<file path="src/rtl/hazard_controller.sv">
// Pipeline hazard controller: arbitrates memory freeze, EX redirects, load-use and
// fetch-not-ready each cycle; drives PC/pipeline-register controls, watchdog and counters.
module hazard_controller #(
   parameter int CNT_W       = 32,
   parameter int MEM_TIMEOUT = 255,
   parameter int TO_W        = 8
) (
   input  logic             clk,
   input  logic             reset,
   input  logic [4:0]       id_rs1,
   input  logic [4:0]       id_rs2,
   input  logic             id_uses_rs1,
   input  logic             id_uses_rs2,
   input  logic             ex_mem_read,
   input  logic [4:0]       ex_rd,
   input  logic             ex_branch_taken,
   input  logic             ex_jal,
   input  logic             ex_jalr,
   input  logic [31:0]      ex_branch_target,
   input  logic [31:0]      ex_jal_target,
   input  logic [31:0]      ex_jalr_target,
   input  logic             dmem_busy,
   input  logic             imem_ready,
   output logic             pc_write,
   output logic             redirect_valid,
   output logic [31:0]      redirect_target,
   output logic             if_id_stall,
   output logic             if_id_flush,
   output logic             id_ex_stall,
   output logic             id_ex_flush,
   output logic             ex_mem_stall,
   output logic [1:0]       state,
   output logic             mem_timeout,
   output logic [CNT_W-1:0] stall_cycles,
   output logic [CNT_W-1:0] redirect_count
);

   localparam logic [1:0] RUN      = 2'd0;
   localparam logic [1:0] FREEZE   = 2'd1;
   localparam logic [1:0] LOAD_USE = 2'd2;
   localparam logic [1:0] FLUSH    = 2'd3;

   localparam logic [TO_W-1:0]  WD_MAX  = TO_W'(MEM_TIMEOUT);
   localparam logic [CNT_W-1:0] CNT_MAX = '1;

   logic [1:0]      saved_state;
   logic [1:0]      eff_state;
   logic [1:0]      next_state;
   logic [TO_W-1:0] watchdog;
   logic [TO_W-1:0] watchdog_inc;
   logic            sup_ex;
   logic            sup_lu;
   logic            redir;
   logic            rs_match;
   logic            lu;

   // While frozen, suppression comes from the state that was interrupted.
   assign eff_state = (state == FREEZE) ? saved_state : state;
   assign sup_ex    = (eff_state == FLUSH);
   assign sup_lu    = (eff_state == LOAD_USE);

   assign redir    = !sup_ex && (ex_jalr || ex_jal || ex_branch_taken);
   assign rs_match = (id_uses_rs1 && (id_rs1 == ex_rd)) || (id_uses_rs2 && (id_rs2 == ex_rd));
   assign lu       = !sup_lu && ex_mem_read && (ex_rd != 5'd0) && rs_match;

   assign watchdog_inc = watchdog + TO_W'(1);

   always_comb begin
      pc_write        = 1'b0;
      redirect_valid  = 1'b0;
      redirect_target = 32'd0;
      if_id_stall     = 1'b0;
      if_id_flush     = 1'b0;
      id_ex_stall     = 1'b0;
      id_ex_flush     = 1'b0;
      ex_mem_stall    = 1'b0;
      next_state      = RUN;
      if (!reset) begin
         next_state = RUN;
      end else if (dmem_busy) begin
         pc_write     = 1'b1;
         if_id_stall  = 1'b1;
         id_ex_stall  = 1'b1;
         ex_mem_stall = 1'b1;
         next_state   = FREEZE;
      end else if (redir) begin
         redirect_valid  = 1'b1;
         redirect_target = ex_jalr ? ex_jalr_target :
                           ex_jal  ? ex_jal_target  : ex_branch_target;
         if_id_flush     = 1'b1;
         id_ex_flush     = 1'b1;
         next_state      = FLUSH;
      end else if (lu) begin
         pc_write    = 1'b1;
         if_id_stall = 1'b1;
         id_ex_flush = 1'b1;
         next_state  = LOAD_USE;
      end else if (!imem_ready) begin
         pc_write    = 1'b1;
         if_id_flush = 1'b1;
         next_state  = RUN;
      end
   end

   always_ff @(posedge clk) begin
      if (!reset) begin
         state          <= RUN;
         saved_state    <= RUN;
         watchdog       <= '0;
         mem_timeout    <= 1'b0;
         stall_cycles   <= '0;
         redirect_count <= '0;
      end else begin
         state <= next_state;
         if (dmem_busy && (state != FREEZE))
            saved_state <= state;

         // Watchdog saturates at the limit; the flag is sticky until reset.
         if (dmem_busy) begin
            if (watchdog != WD_MAX) begin
               watchdog <= watchdog_inc;
               if (watchdog_inc == WD_MAX)
                  mem_timeout <= 1'b1;
            end else begin
               mem_timeout <= 1'b1;
            end
         end else begin
            watchdog <= '0;
         end

         if (pc_write && (stall_cycles != CNT_MAX))
            stall_cycles <= stall_cycles + CNT_W'(1);
         if (redirect_valid && (redirect_count != CNT_MAX))
            redirect_count <= redirect_count + CNT_W'(1);
      end
   end

endmodule

</file>
<file path="config.mk">
export PLATFORM = ihp-sg13g2
export DESIGN_NAME = hazard_controller
export DESIGN_NICKNAME = d
export VERILOG_FILES = /design/src/rtl/hazard_controller.sv
export SDC_FILE = /design/constraint.sdc
export NUM_CORES = 1
export LEC_CHECK = 0
export BUFFER_PORTS_ARGS = -buffer_cell sg13g2_buf_2
export CELL_PAD_IN_SITES_DETAIL_PLACEMENT = 1
export CELL_PAD_IN_SITES_GLOBAL_PLACEMENT = 2
export CORE_ASPECT_RATIO = 1.2
export CORE_UTILIZATION = 33
export DETAILED_ROUTE_END_ITERATION = 8
export GPL_ROUTABILITY_DRIVEN = 0
export PLACE_DENSITY_LB_ADDON = 0.12
export REMOVE_ABC_BUFFERS = 1
export SLEW_MARGIN = 10
export SYNTH_ARGS = -nofsm -noshare
export SYNTH_HDL_FRONTEND = slang
export SYNTH_SLANG_ARGS = --single-unit
</file>
<file path="constraint.sdc">
create_clock -name clk -period 3.6 [get_ports clk]
set_input_delay 0.72 -clock clk [delete_from_list [all_inputs] [get_ports clk]]
set_output_delay 0.72 -clock clk [all_outputs]
set_load 0.05 [all_outputs]
</file>
<file path="ihp-sg13g2_excerpts/config.mk">
# Some lines of ihp-sg13g2/config.mk
# A value set with ?= is a default, which the design's own settings replace.
export DONT_USE_CELLS += \
sg13g2_lgcp_1 \
sg13g2_sighold \
sg13g2_slgcp_1 \
sg13g2_dfrbp_2
export IO_PLACER_V ?= Metal2
export IO_PLACER_H ?= Metal3
export MIN_ROUTING_LAYER    ?= Metal2
export MAX_ROUTING_LAYER    ?= Metal5
</file>
<file path="ihp-sg13g2_excerpts/tech.lef">
# Some lines of ihp-sg13g2/lef/sg13g2_tech.lef
LAYER Metal2
  TYPE ROUTING ;
  DIRECTION VERTICAL ;
  PITCH 0.48 ;
  WIDTH 0.20 ;
END Metal2
LAYER Metal3
  TYPE ROUTING ;
  DIRECTION HORIZONTAL ;
  PITCH 0.42 ;
  WIDTH 0.20 ;
END Metal3
LAYER Metal4
  TYPE ROUTING ;
  DIRECTION VERTICAL ;
  PITCH 0.48 ;
  WIDTH 0.20 ;
END Metal4
LAYER Metal5
  TYPE ROUTING ;
  DIRECTION HORIZONTAL ;
  PITCH 0.42 ;
  WIDTH 0.20 ;
END Metal5
# Some lines of ihp-sg13g2/lef/sg13g2_stdcell.lef
SITE CoreSite
  CLASS CORE ;
  SIZE 0.48 BY 3.78 ;
END CoreSite
</file>
<file path="ihp-sg13g2_excerpts/setRC.tcl">
# Some lines of ihp-sg13g2/setRC.tcl
# kohm/um and pF/um, for estimates until the routed wires are extracted.
set_layer_rc -layer Metal2 -resistance 2.53519E-03 -capacitance 1.69121E-04
set_layer_rc -layer Metal3 -resistance 1.54329E-03 -capacitance 1.82832E-04
set_layer_rc -layer Metal4 -resistance 6.31424E-04 -capacitance 1.66454E-04
set_layer_rc -layer Metal5 -resistance 6.84051E-04 -capacitance 8.57431E-05
set_wire_rc -signal -resistance 2.07259E-03 -capacitance 1.73072E-04
set_wire_rc -clock -resistance 2.48603E-03 -capacitance 1.44812E-04
</file>
<file path="ihp-sg13g2_excerpts/cells.lib">
/* Parts of the Liberty data used for synthesis and timing (excerpt, values as in the source). It
   holds, for a selection of cell families, the type with the most instances after synthesis (run
   1). Some cells of the worst setup path after synthesis (run 1) are included. Delay tables are
   given for some arcs of that path. Where several tables fit an arc's edges, the slowest sets its
   delay; tables that set no delay on this path are left out. The other tables are samples, cut to
   their first index points. Other cells, attributes and tables are omitted. */
/* ihp-sg13g2/lib/sg13g2_stdcell_typ_1p20V_25C.lib */
library (sg13g2_stdcell_typ_1p20V_25C) {
  delay_model : table_lookup;
  capacitive_load_unit (1,pf);
  leakage_power_unit : "1pW";
  time_unit : "1ns";
  voltage_unit : "1V";
  nom_temperature : 25;
  nom_voltage : 1.2;
  operating_conditions (sg13g2_stdcell_typ_1p20V_25C) {
    process : 1;
    temperature : 25;
    voltage : 1.2;
  }
  lu_table_template (TIMING_DELAY_7x7ds1) {
    variable_1 : input_net_transition;
    variable_2 : total_output_net_capacitance;
  }
  power_lut_template (passive_POWER_7x1ds1) {
    variable_1 : input_transition_time;
  }
  cell (sg13g2_a21oi_1) {
    area : 9.072;
    cell_leakage_power : 114.477;
    pin (Y) {
      direction : "output";
      function : "!((A1*A2)+B1)";
      timing () {
        related_pin : "B1";
        timing_sense : negative_unate;
        timing_type : combinational;
        when : "(A1 * !A2)";
        cell_rise (TIMING_DELAY_7x7ds1) {
          index_1 ("0.0186, 0.0966, 0.174, 0.3294, 0.6408, 1.263, 2.5074");
          index_2 ("0.001, 0.0234, 0.039, 0.0648, 0.108, 0.18, 0.3");
          values ( \
            "0.0442518, 0.177882, 0.26846, 0.41776, 0.667508, 1.08338, 1.7764", \
            "0.0714742, 0.213119, 0.303945, 0.453705, 0.703854, 1.11994, 1.81422", \
            "0.0880628, 0.246723, 0.338496, 0.488213, 0.738568, 1.15557, 1.84807", \
            "0.110441, 0.306734, 0.407092, 0.56081, 0.811394, 1.22783, 1.92065", \
            "0.141166, 0.397947, 0.520893, 0.695059, 0.958079, 1.3774, 2.0701", \
            "0.181362, 0.523613, 0.681658, 0.900786, 1.2082, 1.66193, 2.36418", \
            "0.233712, 0.687653, 0.901985, 1.1898, 1.58521, 2.13159, 2.91669" \
          );
        }
      }
    }
    pin (A1) {
      direction : "input";
      capacitance : 0.00301392;
    }
    pin (A2) {
      direction : "input";
      capacitance : 0.00304949;
    }
    pin (B1) {
      direction : "input";
      capacitance : 0.00287829;
    }
  }
  cell (sg13g2_buf_8) {
    area : 23.5872;
    pin (X) {
      direction : "output";
      function : "A";
      timing () {
        related_pin : "A";
        timing_sense : positive_unate;
        timing_type : combinational;
        cell_rise (TIMING_DELAY_7x7ds1) {
          index_1 ("0.0186, 0.0966, 0.174, 0.3294, 0.6408, 1.263, 2.5074");
          index_2 ("0.001, 0.1872, 0.312, 0.5184, 0.864, 1.44, 2.4");
          values ( \
            "0.0558704, 0.128711, 0.172578, 0.244419, 0.365035, 0.565099, 0.898737", \
            "0.0936785, 0.167695, 0.211413, 0.283443, 0.403843, 0.604508, 0.938082", \
            "0.118276, 0.194256, 0.23788, 0.309986, 0.430223, 0.630608, 0.964049", \
            "0.153844, 0.234287, 0.277558, 0.348997, 0.468887, 0.668695, 1.00243", \
            "0.202884, 0.292883, 0.335451, 0.406911, 0.526009, 0.725633, 1.05896", \
            "0.269509, 0.377137, 0.419155, 0.489546, 0.608051, 0.806617, 1.13888", \
            "0.359444, 0.487487, 0.536873, 0.606497, 0.725066, 0.923544, 1.25452" \
          );
        }
      }
    }
    pin (A) {
      direction : "input";
      capacitance : 0.00856578;
    }
  }
  cell (sg13g2_dfrbpq_1) {
    area : 48.9888;
    cell_leakage_power : 510.516;
    pin (Q) {
      direction : "output";
      function : "IQ";
    }
    pin (CLK) {
      direction : "input";
      capacitance : 0.00276968;
      internal_power () {
        rise_power (passive_POWER_7x1ds1) {
          index_1 ("0.0186, 0.0966");
          values ( \
            "0.0110468, 0.0106605" \
          );
        }
      }
    }
    pin (D) {
      direction : "input";
      capacitance : 0.00141962;
    }
    pin (RESET_B) {
      direction : "input";
      capacitance : 0.00508666;
    }
    ff (IQ,IQN) {
      clear : "RESET_B'";
      clocked_on : "CLK";
      next_state : "D";
    }
  }
  cell (sg13g2_mux2_1) {
    area : 18.144;
    cell_leakage_power : 246.339;
    pin (X) {
      direction : "output";
      function : "(!S*A0)+(S*A1)";
    }
    pin (A0) {
      direction : "input";
      capacitance : 0.00278055;
    }
    pin (A1) {
      direction : "input";
      capacitance : 0.00288461;
    }
    pin (S) {
      direction : "input";
      capacitance : 0.00505031;
    }
  }
  cell (sg13g2_nand2_1) {
    area : 7.2576;
    cell_leakage_power : 81.2456;
    pin (Y) {
      direction : "output";
      function : "!(A*B)";
    }
    pin (A) {
      direction : "input";
      capacitance : 0.00288593;
    }
    pin (B) {
      direction : "input";
      capacitance : 0.00297812;
    }
  }
  cell (sg13g2_nor2_1) {
    area : 7.2576;
    cell_leakage_power : 82.9235;
    pin (Y) {
      direction : "output";
      function : "!(A+B)";
    }
    pin (A) {
      direction : "input";
      capacitance : 0.00304068;
    }
    pin (B) {
      direction : "input";
      capacitance : 0.00291906;
    }
  }
  cell (sg13g2_or2_1) {
    area : 9.072;
    pin (X) {
      direction : "output";
      function : "(A+B)";
      timing () {
        related_pin : "B";
        timing_sense : positive_unate;
        timing_type : combinational;
        cell_fall (TIMING_DELAY_7x7ds1) {
          index_1 ("0.0186, 0.0966, 0.174, 0.3294, 0.6408, 1.263, 2.5074");
          index_2 ("0.001, 0.0234, 0.039, 0.0648, 0.108, 0.18, 0.3");
          values ( \
            "0.0860163, 0.150795, 0.186651, 0.244755, 0.340859, 0.500857, 0.767174", \
            "0.117977, 0.183621, 0.219802, 0.277703, 0.373874, 0.533891, 0.800031", \
            "0.140645, 0.207804, 0.244218, 0.302437, 0.398807, 0.558768, 0.825166", \
            "0.173712, 0.24389, 0.280525, 0.338969, 0.435678, 0.595908, 0.862273", \
            "0.219241, 0.296161, 0.333912, 0.39195, 0.488291, 0.648049, 0.914875", \
            "0.278542, 0.368128, 0.406942, 0.465618, 0.561354, 0.720658, 0.987016", \
            "0.355177, 0.464747, 0.507278, 0.568846, 0.667107, 0.827075, 1.09223" \
          );
        }
      }
    }
    pin (A) {
      direction : "input";
      capacitance : 0.00246875;
    }
    pin (B) {
      direction : "input";
      capacitance : 0.00229712;
    }
  }
}
</file>
=== Cells and area after synthesis (run 1), for the excerpt's cell types ===
{| class="wikitable"
|+ Instances and area
! library cell !! number !! area of all instances (um^2)
|-
| nand2_1 || 87 || 631.4
|-
| dfrbpq_1 || 77 || 3772.1
|-
| a21oi_1 || 66 || 598.8
|-
| nor2_1 || 64 || 464.5
|-
| mux2_1 || 52 || 943.5
|-
| buf_8 || 4 || 94.3
|-
| or2_1 || 4 || 36.3
|-
| other types (27) || 318 || 3227.8
|-
| all cells || 672 || 9768.7
|}

=== Cell delays on the worst setup path before layout (run 1) ===
Ideal clock, no wire load.

* Kind: input-to-output
* Arrival at the input port: 0.7200 ns

{| class="wikitable"
|+ Arc by arc
! library cell !! pins !! transitions !! input slew (ns) !! load capacitance (pF) !! arc delay (ns) !! arrival at the output (ns)
|-
| buf_8 || A to X || rise to rise || 0.0000 || 0.0201 || 0.0543 || 0.7743
|-
| nor3_1 || B to Y || rise to fall || 0.0227 || 0.0026 || 0.0324 || 0.8067
|-
| a21o_1 || B1 to X || fall to fall || 0.0242 || 0.0036 || 0.0998 || 0.9065
|-
| buf_4 || A to X || fall to fall || 0.0314 || 0.0233 || 0.0841 || 0.9905
|-
| or2_1 || B to X || fall to fall || 0.0330 || 0.0036 || 0.0993 || 1.0898
|-
| buf_4 || A to X || fall to fall || 0.0301 || 0.0273 || 0.0862 || 1.1760
|-
| buf_1 || A to X || fall to fall || 0.0358 || 0.0275 || 0.1246 || 1.3007
|-
| buf_1 || A to X || fall to fall || 0.0922 || 0.0281 || 0.1507 || 1.4514
|-
| a21oi_1 || B1 to Y || fall to rise || 0.0942 || 0.0500 || 0.3667 || 1.8181
|}

* Arrival: 1.8181 ns
* Data required time: 2.8800 ns
* Slack: 1.0619 ns

==> results of run 1 <==
==> metrics by stage <==
stage / total power, mW / instance area (µm²) / worst slack [ps] / cells
after detailed placement: 1.40 / 12200 / 798 / 965
after global placement: 1.40 / 12200 / 879 / 965
final: 2.35 / 12900 / 841 / 985
after global routing: 2.43 / 12900 / 634 / 985
after CTS: 2.37 / 12900 / 806 / 985
after floorplan: 1.30 / 9810 / 316 / 694
==> cells by family after synthesis <==
logic type	after synthesis	share of synthesized area
XOR/XNOR	32	0.0475
buffers and inverters	89	0.0728
AO/OA/AOI/OAI	96	0.0970
flip-flops	77	0.386
other	1	0.000743
AND/OR/NAND/NOR	325	0.299
multiplexers	52	0.0966
==> cell type report <==
type                            count  area (µm²)  area share
Multi-Input combinational cell    505        5280       0.408
Sequential cell                    77        3770       0.291
Inverter                           35         196      0.0151
Tie cell                           77         559      0.0432
Clock inverter                      3        16.3     0.00126
Clock buffer                       17         749      0.0579
Timing Repair Buffer              271        2380       0.184
==> critical path, stage by stage <==
cell	delay (ps)
buf_2	80
nor3_1	220
a21o_1	210
or2_1	180
buf_1	170
buf_1	220
inv_4	80
buf_2	150
==> state kept, by name, summed over array words and instances (netlist names) <==
name / count
stall_cycles: 32
redirect_count: 32
saved_state: 2
mem_timeout: 1
watchdog: 8
state: 2
==> layer usage <==
layer / routed length [µm] / track usage
Metal5: 0 / 0
Metal4: 726 / 0.000605
Metal3: 11000 / 0.118
Metal2: 16500 / 0.239
==> report_power, final <==
| part | total (mW) | internal [mW] | switching, mW |
|---|---|---|---|
| registers | 1.17 | 1.17 | 0.00456 |
| logic | 0.224 | 0.0880 | 0.135 |
| clock network | 0.957 | 0.667 | 0.290 |
| total | 2.35 | 1.92 | 0.430 |
==> worst min-delay path by stage <==
| stage | startpoint | to | slack (ps) | cells past startpoint |
|---|---|---|---|---|
| 6_report | mem_timeout$_SDFFE_PN0P_ | mem_timeout$_SDFFE_PN0P_ | 290 | 2 |
| 3_5_place_dp | mem_timeout$_SDFFE_PN0P_ | mem_timeout$_SDFFE_PN0P_ | 280 | 2 |
| 5_1_grt | mem_timeout$_SDFFE_PN0P_ | mem_timeout$_SDFFE_PN0P_ | 310 | 2 |
| 3_3_place_gp | mem_timeout$_SDFFE_PN0P_ | mem_timeout$_SDFFE_PN0P_ | 280 | 2 |
| 2_1_floorplan | watchdog[0]$_SDFFE_PN0P_ | watchdog[0]$_SDFFE_PN0P_ | 260 | 1 |
| 4_1_cts | mem_timeout$_SDFFE_PN0P_ | mem_timeout$_SDFFE_PN0P_ | 290 | 2 |
==> synth_stat cells (3+ instances only) <==
cell and count:
nand2_1 87, dfrbpq_1 77, a21oi_1 66, nor2_1 64, mux2_1 52, nand3_1 41, buf_1 36, and2_1 35
inv_1 34, nand4_1 29, xnor2_1 20, a21o_1 16, nor3_1 14, and4_1 12, nor4_1 12, xor2_1 12
o21ai_1 10, and3_1 8, buf_2 8, buf_4 6, buf_8 4, nor2b_1 4, or2_1 4, a221oi_1 3
nand2b_1 3, nor4_2 3
==> cells in the final DEF, fill, tap and decap left out, types with 3 or more instances in the layout <==
master | netlist | routed
nor4_1 | 12 | 12
xnor2_1 | 20 | 20
tiehi | 1 | 77
nor2b_1 | 4 | 4
dfrbpq_1 | 77 | 77
buf_1 | 36 | 45
o21ai_1 | 10 | 10
inv_1 | 34 | 37
and3_1 | 8 | 8
mux2_1 | 52 | 52
a21oi_1 | 66 | 66
buf_2 | 8 | 226
nand4_1 | 29 | 29
nor2_1 | 64 | 64
nand2b_1 | 3 | 3
or2_1 | 4 | 4
nand2_1 | 87 | 87
a21o_1 | 16 | 16
nor4_2 | 3 | 3
a221oi_1 | 3 | 3
xor2_1 | 12 | 12
nand3_1 | 41 | 41
and2_1 | 35 | 35
buf_16 | 0 | 16
nor3_1 | 14 | 14
and4_1 | 12 | 12
==> impl_metrics.json, run 1 <==
{
  "outcome": "complete, but fails checks",
  "violations": "fanout limit",
  "grt_overflow": 0,
  "ff2ff_setup_slack_ps": 1540,
  "setup.worst_path.start": "ex_jal",
  "yosysUniqueCellTypes": 34,
  "setup_viol": 0,
  "clock_latency_ps": 300,
  "core_mm2": 0.0290,
  "critPathCaptureType": "output port",
  "synthTopCellsByArea": "dfrbpq_1 (39%), mux2_1 (9.7%), nand2_1 (6.5%)",
  "io_pins": 227,
  "tap-cell-count": 0,
  "worst-setup-path-type": "in -> out",
  "via_per_inst": 5.60,
  "synth_seq_cells": 77,
  "tightestPinTransition_ps": 389,
  "cts-root-buf": "buf_8",
  "grt_max_degree": 17,
  "crit_arrival_ps": 2040,
  "r2r_start": "state[1]$_SDFF_PP0_",
  "grt_pass1_wl_mm": 42.1,
  "cts_hold_buf": 0,
  "period_needed_ps": 2760,
  "antennaDiodeCount": 0,
  "fin_crit_sh": 0.766,
  "synth-main-ff-cell": "dfrbpq_1",
  "yosysTopAreaCell": "dfrbpq_1",
  "synth_area_mm2": 0.00977,
  "antenna_found_initial": 0,
  "rows": 49,
  "r2r-end": "redirect_count[19]$_SDFFE_PN0P_",
  "grt_usage": 0.0866,
  "post-route-drc-count": 0,
  "start_util": 0.337,
  "io_buffers": 226,
  "ir_drop_v": 0.00164,
  "cts_sinks": 77,
  "slew_headroom": 0.845,
  "htree_levels": 4,
  "cp-endpoint": "redirect_valid",
  "dp_hpwl_mm": 24.1,
  "grt_pass1_vias": 5734,
  "cts_resized": 0,
  "powerDensity_mw_per_mm2": 182,
  "nNetsFinal": 1105,
  "rsz0062_at_grt": "false",
  "yosysWarnings": 1,
  "p_leak_nw": 971,
  "final_hold_viol_count": 0,
  "crit_fanout": 8,
  "hold_ws_ps": 289,
  "critPathLaunchType": "primary input",
  "fin_util": 0.447,
  "routed-via-count": 5515,
  "reg2reg_depth": 10,
  "yosysSeqAreaShare": 0.386,
  "synthDominantCellAreaShare": 0.386,
  "cts_setup_buffers": 0,
  "synth_cells": 672,
  "maxCapViolCount": 0,
  "dieWidth_um": 192,
  "die_area_mm2": 0.0429,
  "avgRoutedWirePerCell_um": 28.7,
  "cts_tree": "built",
  "hp-class": "reg -> reg",
  "clock_skew_ps": 7.08,
  "cts.clk_slew.worst_paths_ps": 30,
  "areaGrowthSynthToFinish_pct": 32.5,
  "drt_iter0_drc": 241,
  "crit_required_ps": 2880,
  "avgSynthCellArea_um2": 14.5,
  "ant_nets": 0,
  "die_h_um": 223,
  "max_freq_mhz": 362,
  "drt_wl_total_mm": 28.3,
  "fill_cells": 2117,
  "drv_fanout": 1,
  "drv_slew": 0,
  "drive_gt1_frac": 0.254,
  "firstDrtPassIters": 4,
  "numCtsBuffers": 17,
  "fin_setup_tns_ps": 0,
  "clock_path_buffers": 2
}
(Power assumes the default switching activity.)
==> run 2: changes to the inputs <==
--- a/config.mk
+++ b/config.mk
@@ -9,7 +9,7 @@
 export CELL_PAD_IN_SITES_DETAIL_PLACEMENT = 1
 export CELL_PAD_IN_SITES_GLOBAL_PLACEMENT = 2
 export CORE_ASPECT_RATIO = 1.2
-export CORE_UTILIZATION = 33
+export CORE_UTILIZATION = 28
 export DETAILED_ROUTE_END_ITERATION = 8
 export GPL_ROUTABILITY_DRIVEN = 0
 export PLACE_DENSITY_LB_ADDON = 0.12
==> constraint.sdc (replaced) <==
create_clock -name clk -period 2.2 [get_ports clk]
set_input_delay 0.44 -clock clk [delete_from_list [all_inputs] [get_ports clk]]
set_output_delay 0.44 -clock clk [all_outputs]
set_load 0.05 [all_outputs]
==> impl_metrics.json, run 2 (synthesis gave the netlist of run 1 again) <==
{
  "io_pins": 227,
  "tap-cell-count": 0,
  "slew_headroom": 0.868,
  "grt_max_degree": 17,
  "antenna_found_initial": 0,
  "rsz0062_at_grt": "false",
  "wl_metal2_mm": 17.5,
  "grt_pass1_vias": 5804,
  "top_regs": "redirect_count x32, stall_cycles x32, watchdog x8",
  "fill_cells": 2529,
  "p_leak_nw": 1280,
  "final_cell_mix": "buf_2 (231), nand2_1 (87), dfrbpq_1 (77), tiehi (77), a21oi_1 (66)",
  "outcome": "complete, but fails checks",
  "htree_levels": 4,
  "rows": 53,
  "final_hold_viol_count": 0,
  "drv_fanout": 1,
  "clock_path_buffers": 2,
  "period_needed_ps": 2060,
  "route.metal4.wl_um": 357,
  "ir_drop_v": 0.00331,
  "critPathLaunchType": "primary input",
  "core_mm2": 0.0340,
  "cts_tree": "built",
  "max_freq_mhz": 486,
  "fin_util": 0.383,
  "io_buffers": 226,
  "dieWidth_um": 206,
  "routed-via-count": 5553,
  "start_util": 0.287,
  "crit_fanout": 8,
  "fin_setup_tns_ps": 0,
  "drive_gt1_frac": 0.257,
  "route.top_layer_used": "Metal4",
  "cts-root-buf": "buf_8",
  "fin_crit_sh": 0.935,
  "setup_viol": 0,
  "nNetsFinal": 1114,
  "crit_required_ps": 1760,
  "ant_nets": 0,
  "cts_sinks": 77,
  "placed_area_mm2": 0.0123,
  "hp-class": "reg -> reg",
  "drt_iter0_drc": 270,
  "crit_arrival_ps": 1620,
  "cts_setup_buffers": 0,
  "grt_overflow": 0,
  "areaGrowthSynthToFinish_pct": 33.3,
  "tightestPinTransition_ps": 331,
  "layout_commonest_cell": "buf_2",
  "maxCapViolCount": 0,
  "design_area_mm2": 0.0130,
  "powerDensity_mw_per_mm2": 297,
  "worst-setup-path-type": "in -> out",
  "critPathCaptureType": "output port",
  "grt_usage": 0.0788,
  "post-route-drc-count": 0,
  "avgRoutedWirePerCell_um": 29.7,
  "die_h_um": 240,
  "metal3WireLength_mm": 11.6,
  "via_per_inst": 5.59,
  "antennaDiodeCount": 0,
  "drv_slew": 0,
  "clock_latency_ps": 300,
  "violations": "fanout limit",
  "die_area_mm2": 0.0492,
  "hold_ws_ps": 290,
  "dp_hpwl_mm": 25.2,
  "cts.clk_slew.worst_paths_ps": 30,
  "numCtsBuffers": 17,
  "clock_skew_ps": 8.72,
  "firstDrtPassIters": 4,
  "drt_wl_total_mm": 29.5,
  "grt_pass1_wl_mm": 43.8
}
[run 2: final cells by class]
class	count	area (µm²)	share of cell area
Clock buffer	17	749	0.0575
Inverter	35	196	0.0150
Timing Repair Buffer	280	2450	0.188
Sequential cell	77	3770	0.290
Tie cell	77	559	0.0429
Clock inverter	3	16.3	0.00125
Multi-Input combinational cell	505	5280	0.405
[run 2: stage by stage]
step / cells / power [mW] / setup slack (ps)
2_1_floorplan: 694 / 2.12 / -524
3_3_place_gp: 974 / 2.30 / 132
3_5_place_dp: 974 / 2.31 / 54.1
4_1_cts: 994 / 3.91 / 46.8
5_1_grt: 994 / 4.00 / 46.8
6_report: 994 / 3.87 / 143
[run 2: report_power, final]
part	switching [mW]	internal, mW
registers	0.00705	1.91
logic	0.227	0.147
clock network	0.485	1.09
[run 2: timing repair]
| item | CTS | global route |
|---|---|---|
| setup endpoints to repair | 0 | 8 |
| hold buffers | 0 | 0 |
| gates resized for setup | 0 | 1 |
[run 2: routing by layer]
layer / global-route usage / vias to the layer above
Metal1: - / 2933
Metal2: 0.215 / 2562
Metal3: 0.110 / 58
Metal4: 0.000534 / 0
Metal5: 0 / -
[run 2: critical path: stages]
cell	delay [ps]
buf_2	70
buf_1	180
buf_1	250
buf_2	210
mux2_1	190
nand2_1	50
a21oi_1	70
buf_2	150
[run 2: final timing paths]
kind	start	to	slack (ps)	depth (start not counted)
hold / removal	watchdog[0]$_SDFFE_PN0P_	watchdog[0]$_SDFFE_PN0P_	290	1
hold reg to reg	watchdog[0]$_SDFFE_PN0P_	watchdog[0]$_SDFFE_PN0P_	290	1
setup / recovery	ex_jal	redirect_target[21]	140	8
setup reg to reg	redirect_count[2]$_SDFFE_PN0P_	redirect_count[2]$_SDFFE_PN0P_	490	7
